<file path="src/rtl/card_fetch_scheduler.sv">
// rtl/card_fetch_scheduler.sv - per-frame card slot fetcher with double-buffered slot table
module card_fetch_scheduler #(
    parameter int NUM_SLOTS = 10,
    parameter int BASE_ADDR = 16,
    parameter int NUM_CARDS = 14,
    parameter int IDX_WIDTH = 4,
    parameter int TIMEOUT   = 255
) (
    input  logic                 clk,
    input  logic                 reset,
    input  logic                 frame_start,
    output logic                 mem_req,
    input  logic                 mem_gnt,
    output logic [31:0]          mem_addr,
    input  logic [31:0]          mem_rdata,
    input  logic                 mem_rvalid,
    input  logic [1:0]           win_loss_in,
    input  logic [3:0]           slot_sel,
    output logic [IDX_WIDTH-1:0] card_index,
    output logic                 slot_valid,
    output logic [1:0]           win_loss,
    output logic                 busy,
    output logic                 frame_miss,
    output logic                 fetch_err
);
    localparam int              WD_W      = $clog2(TIMEOUT + 1);
    localparam logic [3:0]      LAST_SLOT = 4'(NUM_SLOTS - 1);
    localparam logic [WD_W-1:0] WD_LIMIT  = WD_W'(TIMEOUT - 1);

    typedef enum logic [1:0] {S_IDLE, S_REQ, S_WAIT_DATA, S_COMMIT} state_t;

    state_t                 state_q, state_d;
    logic [3:0]             slot_q, slot_d;
    logic [WD_W-1:0]        wdog_q, wdog_d;
    logic                   frame_miss_q, fetch_err_q;
    logic [IDX_WIDTH-1:0]   card_index_q;
    logic                   slot_valid_q;
    logic [1:0]             win_loss_q;
    logic                   shadow_we, commit, abort;

    // Shadow bank fills during the fetch; display bank only changes on commit.
    logic [IDX_WIDTH-1:0]   shadow_idx_q  [NUM_SLOTS];
    logic [IDX_WIDTH-1:0]   display_idx_q [NUM_SLOTS];
    logic [NUM_SLOTS-1:0]   shadow_vld_q, display_vld_q;

    logic [IDX_WIDTH-1:0]   rd_idx;
    logic                   rd_vld;

    assign rd_idx = mem_rdata[IDX_WIDTH-1:0];
    assign rd_vld = !mem_rdata[31] && (32'(rd_idx) < 32'(NUM_CARDS));

    assign mem_req    = (state_q == S_REQ);
    assign mem_addr   = 32'(BASE_ADDR) + {28'b0, slot_q};
    assign busy       = (state_q != S_IDLE);
    assign frame_miss = frame_miss_q;
    assign fetch_err  = fetch_err_q;
    assign card_index = card_index_q;
    assign slot_valid = slot_valid_q;
    assign win_loss   = win_loss_q;

    always_comb begin
        state_d   = state_q;
        slot_d    = slot_q;
        wdog_d    = wdog_q;
        shadow_we = 1'b0;
        commit    = 1'b0;
        abort     = 1'b0;
        case (state_q)
            S_IDLE: begin
                if (frame_start) begin
                    slot_d  = '0;
                    state_d = S_REQ;
                end
            end
            S_REQ: begin
                if (mem_gnt) begin
                    wdog_d  = '0;
                    state_d = S_WAIT_DATA;
                end
            end
            S_WAIT_DATA: begin
                if (mem_rvalid) begin
                    shadow_we = 1'b1;
                    if (slot_q == LAST_SLOT) begin
                        state_d = S_COMMIT;
                    end else begin
                        slot_d  = slot_q + 4'd1;
                        state_d = S_REQ;
                    end
                end else if (wdog_q == WD_LIMIT) begin
                    abort   = 1'b1;
                    state_d = S_IDLE;
                end else begin
                    wdog_d = wdog_q + WD_W'(1);
                end
            end
            S_COMMIT: begin
                commit  = 1'b1;
                state_d = S_IDLE;
            end
            default: state_d = S_IDLE;
        endcase
    end

    always_ff @(posedge clk) begin
        if (!reset) begin
            state_q      <= S_IDLE;
            slot_q       <= '0;
            wdog_q       <= '0;
            frame_miss_q <= 1'b0;
            fetch_err_q  <= 1'b0;
            win_loss_q   <= 2'b00;
        end else begin
            state_q      <= state_d;
            slot_q       <= slot_d;
            wdog_q       <= wdog_d;
            frame_miss_q <= frame_start && (state_q != S_IDLE);
            fetch_err_q  <= abort;
            if (commit) begin
                win_loss_q <= win_loss_in;
            end
        end
    end

    always_ff @(posedge clk) begin
        if (!reset) begin
            shadow_vld_q  <= '0;
            display_vld_q <= '0;
            for (int i = 0; i < NUM_SLOTS; i++) begin
                shadow_idx_q[i]  <= '0;
                display_idx_q[i] <= '0;
            end
        end else begin
            if (shadow_we) begin
                shadow_idx_q[slot_q] <= rd_idx;
                shadow_vld_q[slot_q] <= rd_vld;
            end
            if (commit) begin
                display_idx_q <= shadow_idx_q;
                display_vld_q <= shadow_vld_q;
            end
        end
    end

    // A lookup coincident with commit still sees the old bank.
    always_ff @(posedge clk) begin
        if (!reset) begin
            card_index_q <= '0;
            slot_valid_q <= 1'b0;
        end else if (slot_sel <= LAST_SLOT) begin
            card_index_q <= display_idx_q[slot_sel];
            slot_valid_q <= display_vld_q[slot_sel];
        end else begin
            card_index_q <= '0;
            slot_valid_q <= 1'b0;
        end
    end
endmodule

</file>
<file path="config.mk">
export PLATFORM = ihp-sg13g2
export DESIGN_NAME = card_fetch_scheduler
export DESIGN_NICKNAME = d
export VERILOG_FILES = /design/src/rtl/card_fetch_scheduler.sv
export SDC_FILE = /design/constraint.sdc
export NUM_CORES = 1
export LEC_CHECK = 0
export ABC_AREA = 1
export BUFFER_PORTS_ARGS = -buffer_cell sg13g2_buf_4
export CAP_MARGIN = 20
export CORE_MARGIN = 17
export CORE_UTILIZATION = 35
export CTS_CLUSTER_DIAMETER = 120
export DETAILED_ROUTE_END_ITERATION = 12
export PLACE_DENSITY = 0.57
export SLEW_MARGIN = 0
export SYNTH_ARGS = -nofsm -noshare
export SYNTH_HDL_FRONTEND = slang
export SYNTH_SLANG_ARGS = --single-unit
</file>
<file path="constraint.sdc">
create_clock -name clk -period 3.3 [get_ports clk]
set_clock_uncertainty 0.1 [all_clocks]
set_input_delay 0.66 -clock clk [delete_from_list [all_inputs] [get_ports clk]]
set_output_delay 0.66 -clock clk [all_outputs]
set_load 0.03 [all_outputs]
</file>
Yosys cells after proc, flatten, opt, wreduce, memory -nomap -nowiden
Cells that the tools add are included.
{"block": "totals", "reg_bits": 123, "in_bits": 43, "out_inout_bits": 43, "wordCells": 100}
{"block": "op_classes", "n_addsub": 3, "n_lt_le_gt_ge": 8, "n_eq_ne": 12, "mux": 29, "bitwise": 4, "n_reduce_logical": 14}
{"op": "$bwmux 40", "count": 1}
{"op": "$mux 4", "count": 6}
{"op": "$mux 8", "count": 3}
{"op": "$bmux 4 s4", "count": 1}
{"op": "$demux 4 s4", "count": 1}
{"op": "$pmux 8 s2", "count": 1}
{"op": "$bwmux 10", "count": 1}
{"op": "$ge 5x5->1 const B", "count": 2}
{"op": "$lt 4x5->1 const B", "count": 2}
{"op": "$mux 2", "count": 5}
{"op": "$ne 2x2->1 const B", "count": 5}
{"op": "$not 4->5", "count": 2}
{"op": "$add 8x1->8 const B", "count": 1}
{"op": "$eq 8x8->1 const B", "count": 1}
{"op": "$pmux 2 s4", "count": 1}
{"op": "$pmux 4 s2", "count": 1}
{"op": "$reduce_and 4->1", "count": 2}
{"op": "$add 5x4->6 const A", "count": 1}
{"op": "$mux 1", "count": 6}
{"op": "$reduce_bool 2->1", "count": 3}
{"op": "$lt 5x1->1 const B", "count": 1}
{"op": "$add 4x1->4 const B", "count": 1}
{"op": "$bmux 1 s4", "count": 1}
{"op": "$demux 1 s4", "count": 1}
{"op": "other kinds (15)", "count": 20}

Logic depth before layout (Yosys ltp)
Gate-level depths: netlist of run 1.
{"block": "logic_depth", "word_depth": 6, "depth_mapped": 9, "ltp_nobuf": 9}

Worst setup path before layout of run 1
Ideal clock, no wire load.
{"block": "synth_timing", "path_kind": "input-to-reg", "startpoint": "input slot_sel[2]", "endpoint": "register card_index_q[0] (netlist: card_index[0])", "setup_ns": 0.126, "arrival_ns": 1.244, "required_time_ns": 3.074, "slack_ns": 1.829, "cell_stages": 5, "path_buffers": 2, "path_cell_list": "buf_2 buf_2 nor3_1 nand2b_1 a21oi_1"}
{"block": "synth_between", "elab_chain_len": 4, "elab_cells_between_ends": 6, "classes_between": "order compare (1); mux (3); bitwise (1); reduce/logical (1)"}
{"element": "from (decl)", "line_no": "18", "text": "input logic [3:0] slot_sel,"}
{"element": "$not 4->5 (implied by the code)", "line_no": "151", "text": "card_index_q <= display_idx_q[slot_sel];"}
{"element": "$bmux 4 s4", "line_no": "151"}
{"element": "$mux 4 (implied by the code) (2 in series)", "line_no": "151"}
{"element": "to (signal assigned)", "line_no": "151"}
{"element": "to (decl)", "line_no": "36", "text": "logic [IDX_WIDTH-1:0] card_index_q;"}
Parallel ways exist; a longest one is shown, timed or not. The select of a mux whose other input is x is not followed.
A chain may end at the register's enable or synchronous reset.

Worst setup path in the final report of run 1
{"block": "layout_timing", "startpoint": "register state_q[1]", "endpoint": "output mem_req"}
{"block": "layout_between", "elab_chain_len": 1}
{"element": "from (decl)", "line_no": "32", "text": "state_t state_q, state_d;"}
{"element": "from (signal assigned)", "line_no": "114", "text": "state_q <= state_d;"}
{"element": "$eq 2x1->1", "line_no": "52", "text": "assign mem_req = (state_q == S_REQ);"}
{"element": "to (decl)", "line_no": "12", "text": "output logic mem_req,"}
No other way between the ends.

==> impl_results.md, run 1 <==
* WL final at a little under 20000 microns
* Max-fanout violation count at 1
* Worst Setup End Kind: primary output
* CTS tree: done
* Min Tclk post-route at between 1.5 and 2 ns
* Number of inserted diodes at 0
* RePlAce Congestion at about 0.48
* Critical path arrival at approximately 0.9 ns
* Lkg Pwr at 1.124 uW
* Placed Cells at 881
* Metal4 wire length at between 150 and 200 microns
* CTS max path bufs at 3
* Post-Layout Cell Count at approximately 940
* Hold WC Path Type: flop to flop
* Fmax at about 600 MHz
* Largest net degree at the start of global routing at 17
* Total GRT Usage at under 10%
* Number of global-route vias before repair at ~5100
* Clock latency on the worst-skew pair at 0.36 ns
* Setup violations, final at 0
* WL Metal2 at a little under 10000 microns
* Status: complete, but fails checks
* P per Cell Area at roughly 310 nW/um^2
* Gr ovfl total at 0
* Final core utilization at a little under half
* Vias per Instance at just over 5
* Part of the cycle the worst path needs at 50.37%
* Failing checks: max-fanout violations
* H-tree lvl count at 5
* DR WL/cell at 20.76 microns
* Core Region at between 30000 and 40000 sq um
* Max Cap Viol at 0
* Slew HR at 87.76%
* DRC at 0
* # IOs at between 80 and 90
* CTS clock-pin slew for the worst setup and hold paths at approximately 0.020 ns
* Die Wd at between 200 and 250 microns
* Setup TNS Final at 0 ns
* Drt pass-1 iters at 4
* Mapped Cells at 722
* Cts hold-fix bufs at 0
* Die ar. at between 40000 and 50000 sq um
* Via count at about 4700
* Mapped Area at 11090 sq um
* DP HPWL at 14800 microns
* Yosys warning count at 1
* Initial DRC Count at 180
* Synth cell types at 22
* I/O Buffers at 30
* Post-CTS Setup Bufs at 0
* Fin nets at between 900 and 1000
* Number of tapcells at 0
* Least-Margin Pin Slew at 0.3068 ns
* Root Buffer Master: buf_8
* Syn_area_per_cell at about 15 sq um
* Pins over their slew limit at 0
* Global-route wire length before repair at between 30000 and 40000 microns
* Worst Path Required at approximately 2.5 ns
* Maximum VDD drop at 4.859 mV
* Chip height at between 200 and 250 microns
* Max layer used: Metal4
* RSZ-0062 raised after global routing: no
* Initial cell density of the core at around 36%
* #FFs+latches synth at around 120
* Detail Route Antenna Nets at 0
* Worst-path fanout max at 4
* Worst Path Class, Setup: flop to primary output
* Metal3 WL at 9508 microns
* Hold_ws at 0.1877 ns
* Total CTS buffers at 49
* Post-synthesis sequential area ratio at roughly 54%
* Post-CTS Resized at 0
* Clock Sink Count at 123
* Crit start category: flop
* Share of layout cells above drive strength 1 at 14.65%
* Antenna violations before repair at 0
* Final setup margin at between 1.5 and 2 ns
* Area Overhead vs Synth at 26.09%
* # rows at 46
* Final hold violations at 0
* Place WS at about 1.4 ns
## cell families after synthesis
| kind of cell | synth area share [%] |
|---|---|
| AOI/OAI and AO/OA | 13.54 |
| xor gates and xnor gates | 0.1309 |
| buffers and inverters | 9.149 |
| DFF | 54.35 |
| other | 0.1309 |
| and+or+nand+nor | 22.70 |
## report_power, final
part / switching (uW) / total, uW / internal (uW)
Sequential: 16.6 / 2110 / 2090
Combinational: 173 / 245 / 72.4
Clock: 569 / 2010 / 1440
## stage by stage
stage               total power (uW)  area, sq um
floorplan                       2298        12170
global placement                2366        12450
detailed placement              2367        12450
CTS                             4386        13980
global route                    4503        13980
finish                          4361        13980
## synthesized netlist by cell type, drive strengths merged
library cell | count | area share [%]
nor3 | 46 | 6.2
xnor2 | 1 | 0.13
nor2b | 11 | 0.90
tiehi | 1 | 0.065
inv | 88 | 4.7
nand2b | 10 | 0.82
o21ai | 75 | 6.1
nand4 | 2 | 0.20
nand3 | 36 | 2.9
dfrbpq | 123 | 54
a21oi | 89 | 7.3
buf | 66 | 4.4
nand2 | 74 | 5.2
tielo | 1 | 0.065
a21o | 1 | 0.11
nor2 | 98 | 6.4
## cell type report
cell class	count	area [sq um]
fillers	1899	16900
flip-flops and latches	123	6026
multi-input cells	443	4032
clock buffers	49	1504
tie cells	151	1096
repair buffers	76	769.3
inverters	88	524.4
clock inverters	5	27.22
## registers in the layout (all words and copies together), names as in the netlist, 2 cells and up
name and flops:
state_q 2, slot_q 4, display_idx_q 40, shadow_vld_q 10, win_loss 2, card_index 4, shadow_idx_q 40, wdog_q 8
display_vld_q 10
## critical path, cell delays in order, from the launching register on
cell and delay, ns:
dfrbpq_1 0.21, inv_4 0.04, nand2_1 0.08, inv_1 0.08, buf_4 0.12
## cell usage in the layout, fill, tap and decap left out, types with 16 or more instances in the layout
master,n
buf_1,46
inv_1,84
buf_4,30
nand3_1,36
tiehi,124
a21oi_1,89
nor3_2,37
o21ai_1,75
buf_8,33
dfrbpq_1,123
tielo,27
buf_16,16
nand2_1,63
nor2_1,97
## worst paths after layout
kind                                                     start                        endpoint  slack (ns)  depth (start not counted)
worst min register to register  display_idx_q[38]$_SDFFE_PN0P_  display_idx_q[38]$_SDFFE_PN0P_        0.19                          2
worst max-delay path                   state_q[1]$_SDFFE_PN0P_                         mem_req        1.64                          4
worst max register to register         state_q[1]$_SDFFE_PN0P_  display_idx_q[20]$_SDFFE_PN0P_        1.87                          7
worst min-delay path            display_idx_q[38]$_SDFFE_PN0P_  display_idx_q[38]$_SDFFE_PN0P_        0.19                          2
## metal layers
layer,vias to the layer above,track usage [%]
Metal1,2681,-
Metal2,2031,13.62
Metal3,37,10.69
Metal4,0,0
Metal5,-,0
(Power assumes the default switching activity.)
==> run 2, diff against run 1 <==
==> constraint.sdc (replaced) <==
create_clock -name clk -period 1.6 [get_ports clk]
set_clock_uncertainty 0.1 [all_clocks]
set_input_delay 0.32 -clock clk [delete_from_list [all_inputs] [get_ports clk]]
set_output_delay 0.32 -clock clk [all_outputs]
set_load 0.03 [all_outputs]
==> run 2 against run 1 <==
Effect of this change: the run still ends with max-fanout violations unresolved; final cell count increased by 1.4%; die area unchanged; critical path depth increased by 2; via count increased by 2.1%; sequential share of layout area decreased by 0.31 points; setup slack got worse by 1.4 ns; critical endpoint is now shadow_vld_q[8]$_SDFFE_PN0P_; largest cell class unchanged; largest power group unchanged.
==> impl_results.md, run 2 (synthesized netlist as in run 1, its figures left out) <==
* Maximum VDD drop at 10.20 mV (+110%)
* Post-Layout Cell Count at 948 (+1.4%)
* Number of inserted diodes at 0 (unchanged)
* Final core utilization at 45.59% (+0.33 points)
* Clock latency on the worst-skew pair at 0.36 ns (about the same)
* Max Cap Viol at 0 (unchanged)
* CTS max path bufs at 3 (unchanged)
* Worst Path Required at 1.74 ns (-0.80 ns)
* CP cell instances: nand2_1, nor3_1, nand3_1, buf_4, o21ai_1, a21oi_1
* Cts hold-fix bufs at 0 (unchanged)
* Total CTS buffers at 49 (unchanged)
* Initial cell density of the core at 35.90% (unchanged)
* Fmax at about 750 MHz
* DR WL/cell at 21.05 microns (+1.4%)
* Global-route wire length before repair at 31530 microns (+1.3%)
* Critical path arrival at 1.48 ns (+0.58 ns)
* P per Cell Area at 640.9 nW/um^2 (+110%)
* Root Buffer Master: buf_8
* Max layer used: Metal4
* Core Region at 30880 sq um (unchanged)
* Worst-path fanout max at 8 (+4)
* Area Overhead vs Synth at 27.00%
* Placed Cells at 894 (+1.5%)
* Hold WC Path Type: input pin to flop
* H-tree lvl count at 5 (unchanged)
* Clock Sink Count at 123 (unchanged)
* Chip height at 212.0 microns (unchanged)
* Vias per Instance at 5.116 (+0.73%)
* Initial DRC Count at 231 (+28%)
* DP HPWL at 14890 microns (+0.60%)
* FILL cells at 1895 (-0.21%)
* # IOs at 86 (unchanged)
* Pins over their slew limit at 0 (unchanged)
* DRC at 0 (unchanged)
* Via count at 4850 (+2.1%)
* Setup TNS Final at 0 ns (unchanged)
* Max-fanout violation count at 1 (unchanged)
* Metal4 wire length at 261 microns (+40%)
* Share of layout cells above drive strength 1 at 14.56% (-0.095 points)
* Detail Route Antenna Nets at 0 (unchanged)
* Post-CTS Setup Bufs at 0 (unchanged)
* R2R cell count at 6 (-1)
* R2R Path End: shadow_vld_q[8]$_SDFFE_PN0P_
* Failing checks: max-fanout violations
* Worst Setup End Kind: flop
* Worst Path Class, Setup: flop to flop
* RePlAce Congestion at 0.4807 (+0.61%)
* Post-CTS Resized at 0 (unchanged)
* Antenna violations before repair at 0 (unchanged)
* Number of global-route vias before repair at 5008 (-1.6%)
* CTS clock-pin slew for the worst setup and hold paths at 0.03 ns (about the same)
* Largest net degree at the start of global routing at 17 (unchanged)
* Status: complete, but fails checks
* WL final at 19960 microns (+2.8%)
* Number of tapcells at 0 (unchanged)
* WL Metal2 at 10380 microns (+6.8%)
* Final hold violations at 0 (unchanged)
* RSZ-0062 raised after global routing: no
* Total power at 9023 uW (+110%)
* I/O Buffers at 30 (unchanged)
* Crit path to: shadow_vld_q[8]$_SDFFE_PN0P_
* Least-Margin Pin Slew at 0.3506 ns (+0.04380 ns)
* Worst flop-to-flop path startpoint: state_q[1]$_SDFFE_PN0P_
* Most frequent cells in the layout: tiehi, dfrbpq_1, nor2_1
* Min Tclk post-route at about 1.3 ns
* Biggest regs: display_idx_q: 40 flops, shadow_idx_q: 40 flops
* Lkg Pwr at 1.121 uW (-0.24%)
* Fin nets at 988 (+1.3%)
* # rows at 46 (unchanged)
* Slowest-stage cell, CP: nand3_1
* Metal3 WL at 9314 microns (-2.0%)
* Max stage delay on crit path at 0.27 ns (+0.06 ns)
* Reg2reg setup slack at 0.26 ns (-1.61 ns)
* Commonest non-fill, non-tap cell in the layout: tiehi
* Die ar. at 44930 sq um (unchanged)
* Crit start category: flop
* Setup crit start: state_q[1]$_SDFFE_PN0P_
* Setup violations, final at 0 (unchanged)
* Gr ovfl total at 0 (unchanged)
* Drt pass-1 iters at 4 (unchanged)
* Die Wd at 212.0 microns (unchanged)
* Total GRT Usage at 6.190% (+0.18 points)
* Slew HR at 86.02% (-1.7 points)
* Part of the cycle the worst path needs at between 80% and 90%
* CTS tree: done
==> run 2: cell types whose count changed in the layout (fill, tap and decap cells not counted), sizes merged <==
cell,change
buf,+13
==> run 2: report_power, final <==
group	internal, uW	total [uW]	switching, uW
clock	2970	4160	1190
combinational	155	518	363
sequential	4310	4350	33.5
total	7440	9020	1590
==> run 2: worst min path at each step <==
stage,from,endpoint,slack (ns),depth (start not counted)
6_report,frame_start,frame_miss$_SDFF_PN0_,0.05,3
5_1_grt,mem_rdata[0],shadow_idx_q[0]$_SDFFE_PN0P_,0.005,3
4_1_cts,win_loss_in[1],win_loss[1]$_SDFFE_PN0P_,0.03,3
3_5_place_dp,display_idx_q[28]$_SDFFE_PN0P_,display_idx_q[28]$_SDFFE_PN0P_,0.18,2
3_3_place_gp,display_idx_q[13]$_SDFFE_PN0P_,display_idx_q[13]$_SDFFE_PN0P_,0.18,2
2_1_floorplan,display_vld_q[7]$_SDFFE_PN0P_,display_vld_q[7]$_SDFFE_PN0P_,0.16,2
==> run 2: area by class of cell <==
| type | count | area (sq um) | area share, % |
|---|---|---|---|
| Multi-Input combinational cell | 443 | 4032 | 28.63 |
| Clock buffer | 49 | 1504 | 10.68 |
| Clock inverter | 5 | 27.22 | 0.1933 |
| Sequential cell | 123 | 6026 | 42.80 |
| Inverter | 88 | 524.4 | 3.724 |
| Timing Repair Buffer | 89 | 870.9 | 6.186 |
| Tie cell | 151 | 1096 | 7.784 |
==> run 2: per-stage QoR <==
step,setup WS [ns],hold WS (ns),area (sq um)
floorplan,0.4244,0.1638,12170
global route,0.1546,0.005230,14080
CTS,0.2306,0.03040,14080
finish,0.2643,0.05358,14080
detailed placement,0.2517,0.1841,12550
global placement,0.2534,0.1801,12550
==> run 2: worst max-delay path: cells and delay by family (launching register included) <==
family	cells	cell delay, ns
compound gates	2	0.14
buf+inv	1	0.16
flops	1	0.23
simple gates	3	0.58
==> run 2: layer usage <==
| layer | vias to the layer above | track usage (%) |
|---|---|---|
| Metal3 | 54 | 10.50 |
| Metal5 | - | 0 |
| Metal1 | 2717 | - |
| Metal4 | 0 | 0.009815 |
| Metal2 | 2079 | 14.67 |
==> run 3, diff against run 2 <==
--- a/config.mk
+++ b/config.mk
@@ -12,7 +12,7 @@
 export CORE_UTILIZATION = 35
 export CTS_CLUSTER_DIAMETER = 120
 export DETAILED_ROUTE_END_ITERATION = 12
-export PLACE_DENSITY = 0.57
+export PLACE_DENSITY = 0.59
 export SLEW_MARGIN = 0
 export SYNTH_ARGS = -nofsm -noshare
 export SYNTH_HDL_FRONTEND = slang
==> constraint.sdc (replaced) <==
create_clock -name clk -period 1.2 [get_ports clk]
set_clock_uncertainty 0.1 [all_clocks]
set_input_delay 0.24 -clock clk [delete_from_list [all_inputs] [get_ports clk]]
set_output_delay 0.24 -clock clk [all_outputs]
set_load 0.03 [all_outputs]
==> run 3 against run 2 <==
Effect of this change: the run still ends with max-fanout violations unresolved; sequential cell count stayed put; largest cell class unchanged; non-clock buffer count up 43; core utilization is 2.8 points higher; worst hold slack got worse by 0.027 ns; via count grew 0.95%; sequential power up 33%; critical path type unchanged; register-to-register slack worse by 0.25 ns; first-iteration DRC count is 7.8% lower; final cell count grew 4.5%.
==> impl_results.md, run 3 (synthesized netlist as in run 1, its figures left out) <==
* Setup crit start: state_q[1]$_SDFFE_PN0P_
* Clock Sink Count at 123 (unchanged)
* Failing checks: max-fanout violations
* # IOs at 86 (unchanged)
* Biggest regs: display_idx_q: 40 flops, shadow_idx_q: 40 flops
* Status: complete, but fails checks
* DR WL/cell at 20.32 microns (-3.4%)
* Die Wd at 212.0 microns (unchanged)
* Clock latency on the worst-skew pair at 0.36 ns (about the same)
* Area Overhead vs Synth at 34.88%
* CP cell instances: inv_4, nor2_2, nand2_2, nor3_2, buf_2, nand2_2, buf_8, inv_8, nor2_2, nor3_2
* Fmax at 843.9 MHz (+13%)
* WL final at 20140 microns (+0.94%)
* Final setup margin at 0.01499 ns (-0.2493 ns)
* Fin nets at 1031 (+4.4%)
* Largest net degree at the start of global routing at 17 (unchanged)
* Most frequent cells in the layout: tiehi, dfrbpq_1, a21oi_1
* Share of layout cells above drive strength 1 at 21.70% (+7.1 points)
* Number of tapcells at 0 (unchanged)
* WL Metal2 at 10700 microns (+3.0%)
* RSZ-0062 raised after global routing: yes
* Critical path arrival at 1.32 ns (-0.16 ns)
* Worst Path Required at 1.33 ns (-0.41 ns)
* Slowest-stage cell, CP: dfrbpq_2
* Via count at 4896 (+0.95%)
* Worst Setup End Kind: flop
* Worst Path Class, Setup: flop to flop
* Place WS at -0.03425 ns (-0.2860 ns)
* Detail Route Antenna Nets at 0 (unchanged)
* Crit start category: flop
* Final hold violations at 0 (unchanged)
* Slew HR at 89.87% (+3.8 points)
* CTS max path bufs at 3 (unchanged)
* CTS tree: done
* P per Cell Area at 812.6 nW/um^2 (+27%)
* Lkg Pwr at 1.085 uW (-3.3%)
* Max Cap Viol at 0 (unchanged)
* Reg2reg setup slack at 0.01 ns (-0.25 ns)
* Initial cell density of the core at 35.90% (unchanged)
* Metal3 WL at 9292 microns (-0.24%)
* Vias per Instance at 4.940 (-3.4%)
* Pins over their slew limit at 0 (unchanged)
* Worst-path fanout max at 6 (-2)
* Final core utilization at 48.42% (+2.8 points)
* CTS clock-pin slew for the worst setup and hold paths at 0.02 ns (about the same)
* Metal4 wire length at 143 microns (-45%)
* Global-route wire length before repair at 31560 microns (about the same)
* H-tree lvl count at 5 (unchanged)
* R2R Path End: shadow_vld_q[6]$_SDFFE_PN0P_
* Commonest non-fill, non-tap cell in the layout: tiehi
* Hold WC Path Type: input pin to flop
* # rows at 46 (unchanged)
* Worst Hold Depth at 3 (unchanged)
* RePlAce Congestion at 0.4817 (+0.21%)
* Chip height at 212.0 microns (unchanged)
* Maximum VDD drop at 30.38 mV (+200%)
* Antenna violations before repair at 0 (unchanged)
* Number of inserted diodes at 0 (unchanged)
* Max stage delay on crit path at 0.21 ns (-0.06 ns)
* FILL cells at 1842 (-2.8%)
* Crit path to: shadow_vld_q[6]$_SDFFE_PN0P_
* Gr ovfl total at 0 (unchanged)
* Max-fanout violation count at 1 (unchanged)
* Die ar. at 44930 sq um (unchanged)
* Setup violations, final at 0 (unchanged)
* DRC at 0 (unchanged)
* Min Tclk post-route at 1.185 ns (-0.1507 ns)
* Hold_ws at 0.02656 ns (-0.02702 ns)
* Initial DRC Count at 213 (-7.8%)
* Part of the cycle the worst path needs at 98.75% (+15 points)
* I/O Buffers at 30 (unchanged)
* Number of global-route vias before repair at 5120 (+2.2%)
* Root Buffer Master: buf_8
* DP HPWL at 15140 microns (+1.7%)
* Total GRT Usage at 6.065% (-0.13 points)
* Total CTS buffers at 49 (unchanged)
* Worst flop-to-flop path startpoint: state_q[1]$_SDFFE_PN0P_
* R2R cell count at 10 (+4)
* Drt pass-1 iters at 4 (unchanged)
* Core Region at 30880 sq um (unchanged)
* Least-Margin Pin Slew at 0.2541 ns (-0.09653 ns)
[run 3: cell types whose count changed in the layout (fill, tap and decap cells not counted), sizes merged]
cell / delta
buf: +36
dlygate4sd3: +7
[run 3: worst min-delay path by stage]
| stage | to | slack, ns | startpoint |
|---|---|---|---|
| 2_1_floorplan | display_vld_q[7]$_SDFFE_PN0P_ | 0.16 | display_vld_q[7]$_SDFFE_PN0P_ |
| 3_3_place_gp | display_idx_q[25]$_SDFFE_PN0P_ | 0.18 | display_idx_q[25]$_SDFFE_PN0P_ |
| 3_5_place_dp | display_idx_q[25]$_SDFFE_PN0P_ | 0.18 | display_idx_q[25]$_SDFFE_PN0P_ |
| 4_1_cts | state_q[0]$_SDFFE_PN0P_ | 0.004 | mem_gnt |
| 5_1_grt | win_loss[1]$_SDFFE_PN0P_ | 0.01 | win_loss_in[1] |
| 6_report | win_loss[1]$_SDFFE_PN0P_ | 0.03 | win_loss_in[1] |
[run 3: area by class of cell]
| type | count | area [sq um] | area share [%] |
|---|---|---|---|
| Clock buffer | 49 | 1504 | 10.06 |
| Clock inverter | 5 | 27.22 | 0.1820 |
| Inverter | 88 | 557.0 | 3.725 |
| Multi-Input combinational cell | 443 | 4151 | 27.76 |
| Sequential cell | 123 | 6029 | 40.32 |
| Tie cell | 151 | 1096 | 7.329 |
| Timing Repair Buffer | 132 | 1588 | 10.62 |
[run 3: routing by layer]
metal   track usage, %  share of wire (%)  vias to the layer above
Metal3           10.24                 46                       34
Metal5               0              0.050                        -
Metal4               0               0.71                        3
Metal1               -                  -                     2800
Metal2           14.45                 53                     2059
[run 3: where the power goes]
part	internal, uW	switching (uW)	total, uW
logic	313	508	822
registers	5750	47.7	5800
clock network	3950	1570	5530
total	10000	2130	12100
[run 3: critical path: cells and delay by family (launching register included)]
family,cells,cell delay [ns]
flip-flops,1,0.21
buffers and inverters,4,0.29
AND/OR/NAND/NOR,6,0.45
[run 3: what timing repair did]
action | 4_1_cts | 5_1_grt
resized for setup | 6 | 43
setup buffers | 2 | 14
endpoints found under the setup margin | 14 | 53
hold buffers | 7 | 0
pin swaps | 2 | 8
endpoints found under the hold margin | 15 | 0
[run 3: through the flow]
| stage | TNS [ns] | std cells | cell area, sq um | power [uW] |
|---|---|---|---|---|
| finish | 0 | 991 | 14950 | 12150 |
| global route | -1.296 | 991 | 14950 | 12510 |
| CTS | 0 | 977 | 14630 | 12160 |
| detailed placement | -0.2081 | 914 | 12940 | 6584 |
| global placement | 0 | 914 | 12940 | 6578 |
| floorplan | 0 | 871 | 12170 | 6321 |
